<file path="src/rtl/uart_mmio_tx_bridge_if.sv">
// CPU data-port request/response signals and UART sink stream for uart_mmio_tx_bridge.
interface uart_mmio_tx_bridge_if;
   logic [31:0] Address;
   logic        MemWrite;
   logic [31:0] Write_data;
   logic [3:0]  Write_strb;
   logic        MemRead;
   logic        Mem_Req_Ready;
   logic [31:0] Read_data;
   logic        Read_data_Valid;
   logic        Read_data_Ready;
   logic        hit;
   logic [7:0]  tx_data;
   logic        tx_valid;
   logic        tx_ready;

   modport master (
      output Address, MemWrite, Write_data, Write_strb, MemRead, Read_data_Ready, tx_ready,
      input  Mem_Req_Ready, Read_data, Read_data_Valid, hit, tx_data, tx_valid
   );

   modport slave (
      input  Address, MemWrite, Write_data, Write_strb, MemRead, Read_data_Ready, tx_ready,
      output Mem_Req_Ready, Read_data, Read_data_Valid, hit, tx_data, tx_valid
   );
endinterface

</file>
<file path="src/rtl/uart_mmio_tx_bridge.sv">
// Memory-mapped UART transmit slave: TXDATA FIFO, STATUS/CTRL registers, valid/ready drain.
// Optional UART_TX_DROP_ON_FULL_EN: accept-and-drop TXDATA writes while full, sticky overflow.
module uart_mmio_tx_bridge #(
   parameter logic [15:0] BASE_HI = 16'h6000,
   parameter int          DEPTH   = 16
) (
   input  logic                 cpu_clk,
   input  logic                 cpu_reset_n,
   uart_mmio_tx_bridge_if.slave bus
);
   localparam int AW = $clog2(DEPTH);
   localparam int CW = AW + 1;

   typedef enum logic {IDLE, RESP} state_t;
   state_t state, state_nxt;

   logic [7:0]    mem [DEPTH];
   logic [AW-1:0] wr_ptr, rd_ptr;
   logic [CW-1:0] count;
   logic          overflow;
   logic [31:0]   rdata, reg_val;
   logic [3:0]    off;
   logic          empty, full, push_req, push, pop, flush;
   logic          rd_acc, wr_acc, req_ready;
   logic          unused_bits;

   assign off       = bus.Address[3:0];
   assign bus.hit   = bus.Address[31:16] == BASE_HI;
   assign empty     = count == '0;
   assign full      = count == CW'(DEPTH);
   assign push_req  = (off == 4'h4) & bus.Write_strb[0];
   assign unused_bits = ^{bus.Address[15:4], bus.Write_data[31:8], bus.Write_strb[3:1]};

   always_comb begin
      state_nxt = state;
      req_ready = 1'b0;
      rd_acc    = 1'b0;
      wr_acc    = 1'b0;
      case (state)
         IDLE: if (bus.hit) begin
            if (bus.MemRead) begin
               req_ready = 1'b1;
               rd_acc    = 1'b1;
               state_nxt = RESP;
            end else if (bus.MemWrite) begin
`ifdef UART_TX_DROP_ON_FULL_EN
               req_ready = 1'b1;
`else
               // full is registered state: a same-cycle pop never unblocks the write
               req_ready = ~(push_req & full);
`endif
               wr_acc = req_ready;
            end
         end
         RESP: if (bus.Read_data_Ready) state_nxt = IDLE;
         default: state_nxt = IDLE;
      endcase
   end

   assign bus.Mem_Req_Ready   = req_ready;
   assign bus.Read_data_Valid = state == RESP;
   assign bus.Read_data       = rdata;

   assign push  = wr_acc & push_req & ~full;
   assign flush = wr_acc & (off == 4'hC) & bus.Write_data[0];
   assign pop   = ~empty & bus.tx_ready;

   always_comb begin
      reg_val = '0;
      if (off == 4'h8) reg_val = {16'h0, 8'(count), 5'h0, overflow, full, empty};
   end

   always_ff @(posedge cpu_clk or negedge cpu_reset_n) begin
      if (!cpu_reset_n) begin
         state <= IDLE;
         rdata <= '0;
      end else begin
         state <= state_nxt;
         if (rd_acc) rdata <= reg_val;
      end
   end

   always_ff @(posedge cpu_clk or negedge cpu_reset_n) begin
      if (!cpu_reset_n) begin
         wr_ptr <= '0;
         rd_ptr <= '0;
         count  <= '0;
      end else if (flush) begin
         wr_ptr <= '0;
         rd_ptr <= '0;
         count  <= '0;
      end else begin
         if (push) wr_ptr <= wr_ptr + AW'(1);
         if (pop)  rd_ptr <= rd_ptr + AW'(1);
         if (push & ~pop)      count <= count + CW'(1);
         else if (pop & ~push) count <= count - CW'(1);
      end
   end

   always_ff @(posedge cpu_clk)
      if (push) mem[wr_ptr] <= bus.Write_data[7:0];

   assign bus.tx_valid = ~empty;
   assign bus.tx_data  = empty ? 8'h00 : mem[rd_ptr];

`ifdef UART_TX_DROP_ON_FULL_EN
   always_ff @(posedge cpu_clk or negedge cpu_reset_n) begin
      if (!cpu_reset_n)                    overflow <= 1'b0;
      else if (flush)                      overflow <= 1'b0;
      else if (wr_acc & push_req & full)   overflow <= 1'b1;
   end
`else
   assign overflow = 1'b0;
`endif
endmodule

</file>
<file path="src/flat_wrapper.sv">
// flat-port wrapper written by rule: the top's interface ports become plain ports
module uart_mmio_tx_bridge_flat 
#(
   parameter logic [15:0] BASE_HI = 16'h6000,
   parameter int          DEPTH   = 16
)
  (cpu_clk, cpu_reset_n, bus_Address, bus_MemWrite, bus_Write_data, bus_Write_strb, bus_MemRead, bus_Read_data_Ready, bus_tx_ready, bus_Mem_Req_Ready, bus_Read_data, bus_Read_data_Valid, bus_hit, bus_tx_data, bus_tx_valid);
  uart_mmio_tx_bridge_if bus_i ();
  input  logic cpu_clk;
  input  logic cpu_reset_n;
  input wire logic [$bits(bus_i.Address)-1:0] bus_Address;
  input wire logic [$bits(bus_i.MemWrite)-1:0] bus_MemWrite;
  input wire logic [$bits(bus_i.Write_data)-1:0] bus_Write_data;
  input wire logic [$bits(bus_i.Write_strb)-1:0] bus_Write_strb;
  input wire logic [$bits(bus_i.MemRead)-1:0] bus_MemRead;
  input wire logic [$bits(bus_i.Read_data_Ready)-1:0] bus_Read_data_Ready;
  input wire logic [$bits(bus_i.tx_ready)-1:0] bus_tx_ready;
  output wire logic [$bits(bus_i.Mem_Req_Ready)-1:0] bus_Mem_Req_Ready;
  output wire logic [$bits(bus_i.Read_data)-1:0] bus_Read_data;
  output wire logic [$bits(bus_i.Read_data_Valid)-1:0] bus_Read_data_Valid;
  output wire logic [$bits(bus_i.hit)-1:0] bus_hit;
  output wire logic [$bits(bus_i.tx_data)-1:0] bus_tx_data;
  output wire logic [$bits(bus_i.tx_valid)-1:0] bus_tx_valid;
  assign bus_i.Address = bus_Address;
  assign bus_i.MemWrite = bus_MemWrite;
  assign bus_i.Write_data = bus_Write_data;
  assign bus_i.Write_strb = bus_Write_strb;
  assign bus_i.MemRead = bus_MemRead;
  assign bus_i.Read_data_Ready = bus_Read_data_Ready;
  assign bus_i.tx_ready = bus_tx_ready;
  assign bus_Mem_Req_Ready = bus_i.Mem_Req_Ready;
  assign bus_Read_data = bus_i.Read_data;
  assign bus_Read_data_Valid = bus_i.Read_data_Valid;
  assign bus_hit = bus_i.hit;
  assign bus_tx_data = bus_i.tx_data;
  assign bus_tx_valid = bus_i.tx_valid;
  uart_mmio_tx_bridge #(.BASE_HI(BASE_HI), .DEPTH(DEPTH)) u_core (.cpu_clk(cpu_clk), .cpu_reset_n(cpu_reset_n), .bus(bus_i));
endmodule
</file>
<file path="config.mk">
export PLATFORM = asap7
export DESIGN_NAME = uart_mmio_tx_bridge_flat
export DESIGN_NICKNAME = d
export VERILOG_FILES = /design/src/rtl/uart_mmio_tx_bridge_if.sv /design/src/rtl/uart_mmio_tx_bridge.sv /design/src/flat_wrapper.sv
export SDC_FILE = /design/constraint.sdc
export NUM_CORES = 1
export LEC_CHECK = 0
export BUFFER_PORTS_ARGS = -buffer_cell BUFx2_ASAP7_75t_R
export CORE_MARGIN = 2
export CORE_UTILIZATION = 48
export CORNER = BC
export CTS_CLUSTER_DIAMETER = 15
export DETAILED_ROUTE_END_ITERATION = 10
export PLACE_DENSITY = 0.7
export SLEW_MARGIN = 20
export SYNTH_ARGS = -nofsm -noshare
export SYNTH_HDL_FRONTEND = slang
export SYNTH_SLANG_ARGS = --single-unit
</file>
<file path="constraint.sdc">
# times in ps, capacitances in fF
create_clock -name cpu_clk -period 360 [get_ports cpu_clk]
set_clock_uncertainty 20 [all_clocks]
set_input_delay 72 -clock cpu_clk [delete_from_list [all_inputs] [get_ports cpu_clk]]
set_output_delay 72 -clock cpu_clk [all_outputs]
set_load 1 [all_outputs]
</file>
<file path="asap7_excerpts/config.mk">
# Some lines of asap7/config.mk
# The design's config.mk overrides what is set with ?=.
export DONT_USE_CELLS          = *x1p*_ASAP7* *xp*_ASAP7*
export DONT_USE_CELLS          += SDF* ICG*
export MIN_ROUTING_LAYER       ?= M2
export MIN_CLK_ROUTING_LAYER   ?= M4
export MAX_ROUTING_LAYER       ?= M7
</file>
<file path="asap7_excerpts/tech.lef">
# Some lines of asap7/lef/asap7_tech_1x_201209.lef
LAYER M1
  TYPE ROUTING ;
  DIRECTION VERTICAL ;
  PITCH 0.036 ;
  WIDTH 0.018 ;
END M1
LAYER M2
  TYPE ROUTING ;
  DIRECTION HORIZONTAL ;
  WIDTH 0.018 ;
  PITCH 0.045 0.036 ;
END M2
LAYER M3
  TYPE ROUTING ;
  DIRECTION VERTICAL ;
  PITCH 0.036 ;
  WIDTH 0.018 ;
END M3
LAYER M4
  TYPE ROUTING ;
  DIRECTION HORIZONTAL ;
  PITCH 0.048 ;
  WIDTH 0.024 ;
END M4
LAYER M5
  TYPE ROUTING ;
  DIRECTION VERTICAL ;
  PITCH 0.048 ;
  WIDTH 0.024 ;
END M5
LAYER M6
  TYPE ROUTING ;
  DIRECTION HORIZONTAL ;
  PITCH 0.064 ;
  WIDTH 0.032 ;
END M6
LAYER M7
  TYPE ROUTING ;
  DIRECTION VERTICAL ;
  PITCH 0.064 ;
  WIDTH 0.032 ;
  TYPE ROUTING ;
  DIRECTION VERTICAL ;
END M7
# Some lines of asap7/lef/asap7sc7p5t_28_R_1x_220121a.lef
SITE asap7sc7p5t
  CLASS CORE ;
  SIZE 0.054 BY 0.270 ;
END asap7sc7p5t
</file>
<file path="asap7_excerpts/setRC.tcl">
# Some lines of asap7/setRC.tcl
# Resistance in kohm and capacitance in fF, per um of wire. Final timing uses extracted values instead.
set_layer_rc -layer M2 -resistance 4.62311E-02 -capacitance 1.84542E-01
set_layer_rc -layer M3 -resistance 3.63251E-02 -capacitance 1.53955E-01
set_layer_rc -layer M4 -resistance 2.03083E-02 -capacitance 1.89434E-01
set_layer_rc -layer M5 -resistance 1.93005E-02 -capacitance 1.71593E-01
set_layer_rc -layer M6 -resistance 1.18619E-02 -capacitance 1.76146E-01
set_layer_rc -layer M7 -resistance 1.25311E-02 -capacitance 1.47030E-01
set_wire_rc -signal -resistance 3.23151E-02 -capacitance 1.73323E-01
set_wire_rc -clock -resistance 5.13971E-02 -capacitance 1.44549E-01
</file>
<file path="asap7_excerpts/cells.lib">
/* An excerpt, not the whole library; the values are those that the flow read. It holds, for a
   selection of cell families, the type with the most total area after synthesis (run 1). It also
   covers part of the worst setup path after synthesis (run 1). Delay tables are given for some arcs
   of that path. Further tables are examples, with their first few index points only. Units and
   nominal conditions, the same in each file, are given once. Other cells, attributes and tables are
   omitted. */
/* asap7/lib/NLDM/asap7sc7p5t_OA_RVT_FF_nldm_211120.lib.gz */
library (asap7sc7p5t_OA_RVT_FF_nldm_211120) {
  delay_model : table_lookup;
  capacitive_load_unit (1,ff);
  leakage_power_unit : "1pW";
  time_unit : "1ps";
  voltage_unit : "1V";
  nom_temperature : 0;
  nom_voltage : 0.77;
  operating_conditions (PVT_0P77V_0C) {
    process : 1;
    temperature : 0;
    voltage : 0.77;
  }
  lu_table_template (delay_template_7x7_x1) {
    variable_1 : input_net_transition;
    variable_2 : total_output_net_capacitance;
  }
  cell (OA21x2_ASAP7_75t_R) {
    area : 0.10206;
    leakage_power () {
      value : 118.393;
    }
    pin (Y) {
      direction : output;
      function : "(A1 * B) + (A2 * B)";
      timing () {
        related_pin : "A2";
        timing_sense : positive_unate;
        timing_type : combinational;
        cell_rise (delay_template_7x7_x1) {
          index_1 ("5, 10, 20, 40, 80, 160, 320");
          index_2 ("1.44, 2.88, 5.76, 11.52, 23.04, 46.08, 92.16");
          values ( \
            "15.2143, 17.7537, 22.1247, 30.0631, 45.4002, 75.8248, 136.576", \
            "16.5926, 19.1316, 23.4977, 31.4478, 46.7988, 77.2226, 137.975", \
            "19.3188, 21.8512, 26.2193, 34.1652, 49.5141, 79.9477, 140.704", \
            "23.0486, 25.6471, 30.0836, 38.1596, 53.4996, 83.9296, 144.691", \
            "27.9889, 30.6304, 35.08, 43.1209, 58.5988, 89.0958, 149.844", \
            "34.1235, 36.9987, 41.5767, 49.6588, 64.9275, 95.4723, 156.282", \
            "41.4966, 44.7201, 49.645, 57.9895, 73.3779, 103.632, 164.604" \
          );
        }
      }
    }
    pin (A1) {
      direction : input;
      capacitance : 0.618357;
      rise_capacitance : 0.61012;
      fall_capacitance : 0.618357;
    }
    pin (A2) {
      direction : input;
      capacitance : 0.64849;
      rise_capacitance : 0.64849;
      fall_capacitance : 0.648421;
    }
    pin (B) {
      direction : input;
      capacitance : 0.636321;
      rise_capacitance : 0.636321;
      fall_capacitance : 0.629252;
    }
  }
}
/* asap7/lib/NLDM/asap7sc7p5t_SIMPLE_RVT_FF_nldm_211120.lib.gz */
library (asap7sc7p5t_SIMPLE_RVT_FF_nldm_250407) {
  lu_table_template (delay_template_7x7) {
    variable_1 : input_net_transition;
    variable_2 : total_output_net_capacitance;
  }
  power_lut_template (power_template_7x7) {
    variable_1 : input_transition_time;
    variable_2 : total_output_net_capacitance;
  }
  cell (NAND2x1_ASAP7_75t_R) {
    area : 0.08748;
    cell_leakage_power : 73.0228;
    leakage_power () {
      value : 73.0228;
    }
    pin (Y) {
      direction : output;
      function : "(!A) + (!B)";
      timing () {
        related_pin : "A";
        timing_sense : negative_unate;
        timing_type : combinational;
        cell_fall (delay_template_7x7) {
          index_1 ("5, 10, 20, 40, 80, 160, 320");
          index_2 ("0.72, 1.44, 2.88, 5.76, 11.52, 23.04, 46.08");
          values ( \
            "5.66927, 7.16922, 10.1039, 15.9125, 27.5107, 50.6501, 96.9405", \
            "6.52672, 8.19198, 11.166, 17.006, 28.6087, 51.7564, 98.1068", \
            "7.63134, 9.55224, 12.9468, 19.0134, 30.6546, 53.8143, 100.117", \
            "8.94421, 11.3913, 15.4823, 22.4075, 34.6387, 57.8623, 104.193", \
            "9.953, 13.2663, 18.6856, 27.2252, 41.2865, 65.868, 112.31", \
            "9.6086, 14.2916, 21.6946, 33.1222, 50.7565, 79.1378, 128.274", \
            "6.20106, 12.6839, 22.9249, 38.5928, 61.92, 97.5273, 154.559" \
          );
        }
      }
      internal_power () {
        related_pin : "B";
        rise_power (power_template_7x7) {
          index_1 ("5, 10, 20");
          index_2 ("0.72, 1.44");
          values ( \
            "0.258992, 0.283162", \
            "0.236216, 0.257186", \
            "0.228164, 0.240709" \
          );
        }
      }
    }
    pin (A) {
      direction : input;
      capacitance : 1.07898;
      rise_capacitance : 1.07898;
      fall_capacitance : 1.04531;
    }
    pin (B) {
      direction : input;
      capacitance : 1.08055;
      rise_capacitance : 1.07894;
      fall_capacitance : 1.08055;
    }
  }
}
/* asap7/lib/NLDM/asap7sc7p5t_SEQ_RVT_FF_nldm_220123.lib */
library (asap7sc7p5t_SEQ_RVT_FF_nldm_220123) {
  power_lut_template (passive_power_template_7x1) {
    variable_1 : input_transition_time;
  }
  cell (DFFHQNx1_ASAP7_75t_R) {
    area : 0.2916;
    leakage_power () {
      value : 150.698;
    }
    pin (QN) {
      direction : output;
      function : "IQN";
    }
    pin (CLK) {
      direction : input;
      capacitance : 0.52201;
      rise_capacitance : 0.517449;
      fall_capacitance : 0.52201;
      internal_power () {
        when : "(!D * !QN)";
        fall_power (passive_power_template_7x1) {
          index_1 ("5, 10");
          values ( \
            "0.729938, 0.724046" \
          );
        }
      }
    }
    pin (D) {
      direction : input;
      capacitance : 0.62135;
      rise_capacitance : 0.62135;
      fall_capacitance : 0.619256;
    }
    ff (IQN,IQNN) {
      clocked_on : "CLK";
      next_state : "!D";
    }
  }
}
</file>
## Cells and area after synthesis (run 1), for the excerpt's cell types

Instances and area:

| cell type | number | area of all instances (um2) |
|---|---|---|
| DFFHQNx1 | 128 | 37.325 |
| NAND2x1 | 196 | 17.146 |
| OA21x2 | 144 | 14.697 |
| types not in the excerpt (27) | 445 | 43.930 |
| total | 913 | 113.097 |

## Slew, load and delay along the worst setup path after synthesis (run 1)

OpenSTA, ideal clock, no wires.

- Path kind: input port to flip-flop
- Arrival at the input port: 72.0 ps

Arc by arc:

| cell type | arc | edges | input transition (ps) | output load (fF) | arc delay (ps) | output arrival (ps) |
|---|---|---|---|---|---|---|
| NAND2x1 | A -> Y | rise -> fall | 0.0 | 0.63 | 4.6 | 76.6 |
| OR4x1 | D -> Y | fall -> fall | 5.0 | 0.61 | 25.1 | 101.7 |
| OR4x1 | C -> Y | fall -> fall | 9.4 | 0.69 | 25.7 | 127.4 |
| BUFx3 | A -> Y | fall -> fall | 9.8 | 6.95 | 19.0 | 146.4 |
| NOR3x1 | C -> Y | fall -> rise | 14.7 | 5.79 | 24.1 | 170.5 |
| INVx1 | A -> Y | rise -> fall | 43.5 | 3.24 | 20.3 | 190.8 |
| FAx1 | A -> CON | fall -> rise | 25.3 | 3.47 | 33.5 | 224.3 |
| FAx1 | B -> CON | rise -> fall | 55.5 | 0.68 | 22.4 | 246.7 |
| INVx1 | A -> Y | fall -> rise | 27.1 | 1.22 | 11.9 | 258.7 |
| AND2x2 | A -> Y | rise -> rise | 14.4 | 1.38 | 16.3 | 274.9 |
| OAI21x1 | B -> Y | rise -> fall | 9.1 | 1.84 | 9.9 | 284.9 |
| AOI21x1 | A1 -> Y | fall -> rise | 15.0 | 0.65 | 8.5 | 293.4 |
| OA21x2 | A2 -> Y | rise -> rise | 12.2 | 0.62 | 15.8 | 309.2 |

- Arrival time: 309.2 ps
- Data required time: 325.3 ps
- Path slack: 16.2 ps

==> results of run 1 <==
-- cells by family after synthesis --
kind of cell,after synthesis,share of synthesized area (%)
buffers and inverters,197,10.97
XOR/XNOR,3,0.4254
AO/OA/AOI/OAI,228,21.58
adder cells (fa/ha/maj),2,0.3610
flip-flops,149,40.04
AND/OR/NAND/NOR,332,26.54
other,2,0.07735
-- cell type report --
class                      count  area [µm²]  share of cell area, %
tie                           46       2.012                  1.607
inverter                      97       4.257                  3.400
multi-input combinational    565       55.49                  44.31
clock inverter                 4      0.3208                 0.2561
sequential                   149       45.29                  36.16
clock buffer                  27       5.278                  4.215
timing repair buffer          85       9.317                  7.440
tap                          112       3.266                  2.608
-- cells in the final DEF (no fill, tap or decap), types with 5 or more instances in the layout --
master       Yosys  final
TIELOx1          1     25
DFFHQNx1       128    128
DFFASRHQNx1     21     21
OA21x2         144    144
TIEHIx1          1     21
NAND2x1        196    193
BUFx2           80     49
OR4x2            5      5
OR5x1            8      8
BUFx10           0     18
OR3x1           45     45
OA211x2         64     64
OR2x2           11     11
AND3x1          25     25
BUFx12f          1      5
BUFx3           12     19
AND2x2           6      6
INVx1           97     96
OAI21x1         14     14
OR4x1           24     24
-- synthesized netlist by cell type, drive strengths merged --
| cell type | n |
|---|---|
| AND2 | 6 |
| AND3 | 25 |
| AND4 | 4 |
| AND5 | 1 |
| AO21 | 3 |
| AOI21 | 3 |
| BUF | 100 |
| DFFASRHQN | 21 |
| DFFHQN | 128 |
| FA | 2 |
| INV | 97 |
| NAND2 | 196 |
| NOR2 | 4 |
| NOR3 | 1 |
| OA21 | 144 |
| OA211 | 64 |
| OAI21 | 14 |
| OR2 | 11 |
| OR3 | 46 |
| OR4 | 29 |
| OR5 | 9 |
| TIEHI | 1 |
| TIELO | 1 |
| XNOR2 | 3 |
-- state kept, by name (all words and copies together) (netlist names) --
name and cells:
u_core.bus.Read_data_Valid 1, u_core.rd_ptr 4, u_core.wr_ptr 4, u_core.mem 128
u_core.count 5, u_core.bus.Read_data 7
-- layer usage --
layer	part of all wire, %	up-vias
M5	4.5	0
M7	0	-
M2	39	4265
M3	47	486
M1	-	3056
M6	0	0
M4	9.5	97
-- power groups by stage --
stage	registers, mW	clock network, mW	logic, mW
floorplan	0.678	0	0.617
global placement	0.682	0	0.737
detailed placement	0.681	0	0.740
CTS	0.664	0.663	0.767
global route	0.662	0.684	0.955
finish	0.662	0.659	0.927
-- worst max-delay path: stages, from the launching register on --
cell and delay, ps:
DFFASRHQNx1 48, BUFx6f 22, BUFx12f 15, BUFx10 21, OA211x2 23, OR3x1 24
AND3x1 17, OA21x2 18, BUFx2 14
-- how the worst min path moves through the flow --
stage,to,slack [ps],depth (start not counted)
5_1_grt,u_core.bus.Read_data_Valid,0.8,3
2_1_floorplan,u_core.bus.Read_data[0],17,1
3_3_place_gp,u_core.bus.Read_data[0],18,1
6_report,u_core.bus.Read_data_Valid,4,3
4_1_cts,u_core.bus.Read_data_Valid,2,3
3_5_place_dp,u_core.bus.Read_data[0],18,1
-- timing repair --
item                       4_1_cts  5_1_grt
hold buffers                     1        0
hold endpoints to repair        15        0
pin swaps                        0       16
setup buffers                    1        3
gates resized for setup          4       23
setup endpoints to repair        7        8
cloned                           1        9
-- through the flow --
stage	instance area [µm²]	total power [mW]	hold slack (ps)	instances	worst slack, ps
2_1_floorplan	115.0	1.295	16.81	957	16.16
3_3_place_gp	115.9	1.419	17.84	1039	15.18
3_5_place_dp	115.9	1.421	18.24	1039	13.67
4_1_cts	122.1	2.094	2.409	1073	0.08296
5_1_grt	125.2	2.301	0.7686	1085	-5.682
6_report	125.2	2.248	3.943	1085	-0.4025
==> flow_metrics.py, run 1 <==
metrics = {
    "worst_setup_path": {
        "cp-startpoint": "u_core.rd_ptr[0]",
        "path_max_fanout": 13,
        "timing.rr.end": "u_core.count[3]",
        "crit_required_ps": 268,
        "end_kind": "primary output",
        "critical_path_arrival_ps": 268,
        "worstReg2RegStart": "u_core.count[2]",
        "worst-r2r-cell-count": 12,
        "path_class": "flop to primary output",
        "crit_end": "bus_tx_data[7]",
        "critPathLaunchType": "flop",
        "reg2reg_slack_ps": 37,
    },
    "floorplanning": {
        "pin_count": 118,
        "coreArea_um2": 231.1,
        "die-area_um2": 374.4,
        "die-width_um": 19.35,
        "rows": 56,
        "die_y_um": 19.35,
        "start_util_pct": 48.95,
    },
    "routing": {
        "drt_pass1_iterations": 4,
        "wl_m4_um": 238,
        "dr_wl_m3_mm": 1.172,
        "wl_mm": 2.513,
        "ant_nets": 0,
        "vias": 7904,
        "drcViolationCount": 0,
        "viasPerCell": 7.285,
        "wl_m2_um": 989,
        "drtIter0Drc": 250,
        "avgRoutedWirePerCell_um": 2.316,
    },
    "outcome": {
        "violations": "negative setup slack",
        "status": "complete, but fails checks",
    },
    "clock_network": {
        "cts.sinks": 149,
        "cts_buffers": 17,
        "clock_latency_ps": 63,
        "root_buffer": "BUFx4",
        "clk_pin_slew_worst_paths_ps": 13,
        "htreeDepth": 4,
        "cts_tree": "built",
        "clk_path_buf_depth": 2,
    },
    "sta": {
        "fin_crit_ps": 360.4,
        "max_freq_mhz": 2775,
        "rsz0062_at_grt": "true",
        "tns_ps": -0.4025,
        "finalHoldViolations": 0,
        "worstMarginPinSlew_ps": 107.2,
        "maxSlewHeadroom_pct": 66.49,
        "finalMaxSlewViolations": 0,
        "min_period_over_period_pct": 100.1,
        "fin_ws_ps": -0.4025,
        "setup_viol": 1,
    },
    "synthesis": {
        "synth_warnings": 1,
        "synth_top_area_share_pct": 33.00,
        "synth_top_area_cell": "DFFHQNx1",
        "syn_inst": 913,
        "synth_cell_type_count": 30,
        "seq_area_frac_synth_pct": 40.04,
        "synth.cell_area_um2": 113.1,
        "synthTopCellsByArea": "DFFHQNx1, NAND2x1, OA21x2",
        "avgSynthCellArea_um2": 0.1239,
        "synth-seq-cells": 149,
    },
    "pwr": {
        "power_frac_comb_pct": 41.2,
        "p_leak_nw": 86.44,
        "p_clk_share_pct": 29.3,
        "pwr-share-seq_pct": 29.4,
        "power.density_mw_per_mm2": 17950,
        "p_sw_share_pct": 30.98,
        "p_int_mw": 1.552,
        "ir_worst_vdd_uv": 6877,
        "p_sw_mw": 0.6966,
    },
    "finish": {
        "fin_util_pct": 54.20,
        "n_fill_cell": 1216,
        "nets": 1037,
        "antennaDiodeCount": 0,
        "areaGrowthSynthToFinish_pct": 10.73,
        "final_layout_size_suffix_gt1_share_pct": 36.49,
    },
    "global_route": {
        "grt_max_degree": 53,
        "m2_usage_pct": 18.04,
        "grt_pass1_vias": 6794,
        "grt_use_total_pct": 7.691,
        "grt_use_m4_pct": 2.355,
        "grt-busiest-layer": "M2",
        "overflow": 0,
        "m3_usage_pct": 14.98,
        "grt_pass1_wl_mm": 3.635,
    },
    "min_path": {
        "hp-start": "bus_Read_data_Ready",
        "min_path_type": "primary input to flop",
    },
    "place": {
        "portBuffers": 53,
        "globalplace.congestion": 0.5555,
        "post-dp-hpwl_mm": 1.567,
    },
    "job": {
        "maxCapViolCount": 0,
    },
}
No activity file was read; power rests on OpenSTA's default activity.
==> run 2: changes to the inputs <==
RECOVER_POWER = 25   (was default)
TNS_END_PERCENT = 10   (was default)
==> run 2 against run 1 <==
The run still ends with negative setup slack unresolved. Global-route usage stayed put. Die area stayed put. Sequential power is essentially flat. Cell count unchanged.
==> flow_metrics.py, run 2 (synthesis gave the netlist of run 1 again) <==
metrics = {
    "sta": {
        "setup_viol": 2,
        "min_period_over_period_pct": 100.5,
        "finalMaxSlewViolations": 0,
        "finalHoldViolations": 0,
        "fin_ws_ps": -1.641,
        "max_freq_mhz": 2765,
        "worstMarginPinSlew_ps": 106.3,
        "rsz0062_at_grt": "true",
        "fin_crit_ps": 361.6,
        "hold-worst-slack_ps": 3.777,
        "maxSlewHeadroom_pct": 66.78,
    },
    "global_route": {
        "grt_pass1_wl_mm": 3.635,
        "grt_pass1_vias": 6794,
        "grt_max_degree": 53,
        "overflow": 0,
        "grt_use_total_pct": 7.691,
    },
    "routing": {
        "drcViolationCount": 0,
        "drt_pass1_iterations": 4,
        "ant_nets": 0,
        "avgRoutedWirePerCell_um": 2.311,
        "drtIter0Drc": 239,
        "wl_mm": 2.507,
        "viasPerCell": 7.304,
        "vias": 7925,
    },
    "finish": {
        "n_fill_cell": 1219,
        "final_cell_mix": "NAND2x1, OA21x2, DFFHQNx1",
        "final_cells": 1085,
        "fin_area_um2": 125.1,
        "top_register": "u_core.mem",
        "nets": 1037,
        "final_layout_size_suffix_gt1_share_pct": 36.38,
        "areaGrowthSynthToFinish_pct": 10.62,
        "fin_util_pct": 54.15,
        "final-seq-area_um2": 45.29,
        "final_common_cell": "NAND2x1",
        "largest_reg_flops": 128,
        "antennaDiodeCount": 0,
        "multi_input_area_um2": 55.43,
    },
    "pwr": {
        "p_sw_share_pct": 31.02,
        "p_sw_mw": 0.6961,
        "p_clk_share_pct": 29.4,
        "p_int_mw": 1.548,
        "power_frac_comb_pct": 41.1,
        "p_leak_nw": 86.22,
        "pwr-share-seq_pct": 29.5,
        "power.density_mw_per_mm2": 17930,
        "ir_worst_vdd_uv": 6875,
        "power_mw": 2.244,
    },
    "job": {
        "maxCapViolCount": 0,
    },
    "floorplanning": {
        "coreArea_um2": 231.1,
        "pin_count": 118,
        "die-width_um": 19.35,
        "die_y_um": 19.35,
        "start_util_pct": 48.95,
        "die-area_um2": 374.4,
        "rows": 56,
    },
    "clock_network": {
        "cts_buffers": 17,
        "htreeDepth": 4,
        "clk_path_buf_depth": 2,
        "clock_latency_ps": 63,
        "cts.sinks": 149,
        "root_buffer": "BUFx4",
        "clk_pin_slew_worst_paths_ps": 13,
        "cts_tree": "built",
    },
    "worst_setup_path": {
        "crit_required_ps": 268,
        "end_kind": "primary output",
        "critPathLaunchType": "flop",
        "path_max_fanout": 13,
        "path_class": "flop to primary output",
        "worst-r2r-cell-count": 12,
        "critical_path_arrival_ps": 270,
    },
    "place": {
        "portBuffers": 53,
        "dp.cells": 1039,
        "place_area_um2": 115.9,
        "post-dp-hpwl_mm": 1.567,
        "globalplace.congestion": 0.5555,
    },
    "min_path": {
        "hold_depth": 3,
        "min_path_type": "primary input to flop",
    },
    "outcome": {
        "violations": "negative setup slack",
        "status": "complete, but fails checks",
    },
}
[run 2: cell type report]
type                    count  area share [%]
multi-input cells         565           44.31
flip-flops and latches    149           36.20
repair buffers             85           7.400
clock buffers              27           4.219
inverters                  97           3.403
well taps                 112           2.610
tie cells                  46           1.608
clock inverters             4          0.2564
[run 2: power by group through the flow]
stage | clock (mW) | combinational (mW) | sequential [mW]
4_1_cts | 0.663 | 0.767 | 0.664
3_5_place_dp | 0 | 0.740 | 0.681
2_1_floorplan | 0 | 0.617 | 0.678
5_1_grt | 0.684 | 0.951 | 0.662
6_report | 0.659 | 0.922 | 0.662
3_3_place_gp | 0 | 0.737 | 0.682
[run 2: path summary, 6_finish.rpt]
kind	to	slack [ps]	startpoint
min in group asynchronous	u_core.bus.Read_data[11]	8	cpu_reset_n
max reg2reg	u_core.count[3]	37	u_core.count[2]
max in group asynchronous	u_core.wr_ptr[2]	291	cpu_reset_n
max	bus_tx_data[6]	-2	u_core.rd_ptr[0]
min	u_core.bus.Read_data_Valid	4	bus_Read_data_Ready
min reg2reg	u_core.bus.Read_data[11]	18	u_core.bus.Read_data[11]
[run 2: stage by stage]
step / TNS (ps) / setup slack [ps]
4_1_cts: 0 / 0.08296
3_5_place_dp: 0 / 13.67
6_report: -2.795 / -1.641
3_3_place_gp: 0 / 15.18
2_1_floorplan: 0 / 16.16
5_1_grt: -41.78 / -5.837
[run 2: repair_timing]
| item | 4_1_cts | 5_1_grt |
|---|---|---|
| pin swaps | 0 | 9 |
| setup buffers | 1 | 3 |
| gates resized for setup | 4 | 20 |
| gates cloned | 1 | 9 |
| hold buffers | 1 | 0 |
| endpoints found under the setup margin | 7 | 8 |
| endpoints found under the hold margin | 15 | 0 |
[run 2: layer usage]
layer	up-vias	wire length [µm]	global-route usage [%]
M7	-	0	0
M6	0	0	0
M5	0	110	2.130
M4	95	235	2.355
M3	495	1171	14.98
M2	4279	990	18.04
M1	3056	-	-
[run 2: worst max-delay path, stage by stage, from the launching register on]
cell and delay, ps:
DFFASRHQNx1 47, BUFx6f 21, BUFx24 20, NAND2x1 8
OA211x2 28, OR3x1 21, AND3x1 16, OA21x2 19
BUFx2 14
==> run 3: changes to the inputs <==
SKIP_LAST_GASP = 1   (was default)
==> run 3 against run 2 <==
The flow still finishes with violations (negative setup slack). Sequential share of layout area about the same. Setup slack improved by 0.39 ps. First-iteration DRC count decreased by 0.84%. Critical path depth unchanged. Maximum frequency increased by 0.11%. Sequential cell count unchanged.
==> flow_metrics.py, run 3 (synthesis gave the netlist of run 1 again) <==
metrics = {
    "finish": {
        "areaGrowthSynthToFinish_pct": 10.56,
        "fin_area_um2": 125.0,
        "final_cells": 1085,
        "final_layout_size_suffix_gt1_share_pct": 36.28,
        "top_register": "u_core.mem",
        "final_cell_mix": "NAND2x1, OA21x2, DFFHQNx1",
        "nets": 1037,
        "antennaDiodeCount": 0,
        "final_common_cell": "NAND2x1",
        "fin_util_pct": 54.11,
        "largest_reg_flops": 128,
    },
    "sta": {
        "finalHoldViolations": 0,
        "max_freq_mhz": 2768,
        "fin_ws_ps": -1.248,
        "min_period_over_period_pct": 100.3,
        "setup_viol": 1,
        "maxSlewHeadroom_pct": 66.34,
        "finalMaxSlewViolations": 0,
        "worstMarginPinSlew_ps": 107.7,
        "fin_crit_ps": 361.2,
        "rsz0062_at_grt": "true",
    },
    "global_route": {
        "grt_use_total_pct": 7.691,
        "grt_pass1_vias": 6794,
        "grt_pass1_wl_mm": 3.635,
        "overflow": 0,
        "grt_max_degree": 53,
    },
    "outcome": {
        "violations": "negative setup slack",
        "status": "complete, but fails checks",
    },
    "routing": {
        "drtIter0Drc": 237,
        "dr_wl_m3_mm": 1.168,
        "vias": 7959,
        "wl_m2_um": 980,
        "wl_mm": 2.502,
        "avgRoutedWirePerCell_um": 2.306,
        "drt_pass1_iterations": 6,
        "dr.max_layer_used": "M6",
        "wl_m4_um": 238,
        "viasPerCell": 7.335,
        "ant_nets": 0,
        "drcViolationCount": 0,
    },
    "worst_setup_path": {
        "end_kind": "primary output",
        "path_max_fanout": 13,
        "critical_path_arrival_ps": 269,
        "crit_path_top_delay_cell": "DFFASRHQNx1",
        "max_stage_delay_ps": 48,
        "path_class": "flop to primary output",
        "crit_required_ps": 268,
        "critPathLaunchType": "flop",
        "path_cells": "BUFx6f > BUFx12f > BUFx10 > OA211x2 > OR3x1 > AND3x1 > OA21x2 > BUFx2",
    },
    "floorplanning": {
        "die-width_um": 19.35,
        "rows": 56,
        "die-area_um2": 374.4,
        "die_y_um": 19.35,
        "start_util_pct": 48.95,
        "coreArea_um2": 231.1,
        "pin_count": 118,
    },
    "place": {
        "place_area_um2": 115.9,
        "portBuffers": 53,
        "post-dp-hpwl_mm": 1.567,
        "dp.cells": 1039,
        "globalplace.congestion": 0.5555,
    },
    "clock_network": {
        "cts.sinks": 149,
        "root_buffer": "BUFx4",
        "clk_path_buf_depth": 2,
        "htreeDepth": 4,
        "clock_latency_ps": 63,
        "clk_pin_slew_worst_paths_ps": 13,
        "cts_tree": "built",
        "cts_buffers": 17,
    },
    "min_path": {
        "min_path_type": "primary input to flop",
    },
    "job": {
        "maxCapViolCount": 0,
    },
    "pwr": {
        "power.density_mw_per_mm2": 17910,
        "power_mw": 2.240,
        "p_leak_nw": 86.12,
        "ir_worst_vdd_uv": 6873,
    },
}
==> run 3: cell count changes in the layout (fill, tap and decap cells not counted) <==
cell,previous run,this run
NAND2x1,194,195
BUFx3,15,14
BUFx2,53,54
NAND2x2,2,1
==> run 3: path summary, 6_finish.rpt <==
path	from	end	slack [ps]	depth (start not counted)
worst max-delay path	u_core.rd_ptr[0]	bus_tx_data[7]	-1	8
worst min-delay path	bus_Read_data_Ready	u_core.bus.Read_data_Valid	4	3
worst max register to register	u_core.count[2]	u_core.count[3]	37	12
worst min register to register	u_core.bus.Read_data[11]	u_core.bus.Read_data[11]	18	1
max in group asynchronous	cpu_reset_n	u_core.wr_ptr[2]	290	2
min in group asynchronous	cpu_reset_n	u_core.bus.Read_data[11]	9	2
==> run 3: power by group <==
part / internal, mW / switching (mW) / leakage [nW] / total, mW
Sequential: 0.639 / 0.0226 / 18.3 / 0.662
Combinational: 0.497 / 0.422 / 62.6 / 0.919
Clock: 0.409 / 0.249 / 5.20 / 0.658
==> run 3: repair_timing <==
action                                  CTS  global route
setup buffers                             1             3
pin swaps                                 0             9
hold endpoints to repair                 15             0
gates cloned                              1             9
endpoints found under the setup margin    7             8
gates resized for setup                   4            18
hold buffers                              1             0
==> run 3: area by class of cell <==
type                            count  area [µm²]
Clock buffer                       27       5.278
Tap cell                          112       3.266
Timing Repair Buffer               85       9.244
Clock inverter                      4      0.3208
Tie cell                           46       2.012
Inverter                           97       4.257
Multi-Input combinational cell    565       55.37
Sequential cell                   149       45.29
Fill cell                        1219       106.0
==> run 3: layer usage <==
| metal | global-route usage [%] | vias up |
|---|---|---|
| M1 | - | 3056 |
| M2 | 18.04 | 4296 |
| M3 | 14.98 | 512 |
| M4 | 2.355 | 93 |
| M5 | 2.130 | 2 |
| M6 | 0 | 0 |
| M7 | 0 | - |
==> run 3: per-stage QoR <==
stage / hold slack (ps) / worst slack (ps) / setup TNS (ps)
CTS: 2.409 / 0.08296 / 0
finish: 3.869 / -1.248 / -1.248
global route: 0.7685 / -6.673 / -42.74
global placement: 17.84 / 15.18 / 0
detailed placement: 18.24 / 13.67 / 0
floorplan: 16.81 / 16.16 / 0
==> run 3: critical path, delay by kind of cell (launching register included) <==
kind | cells | cell delay [ps]
simple gates | 2 | 41
compound gates | 2 | 41
flops | 1 | 48
buf+inv | 4 | 71
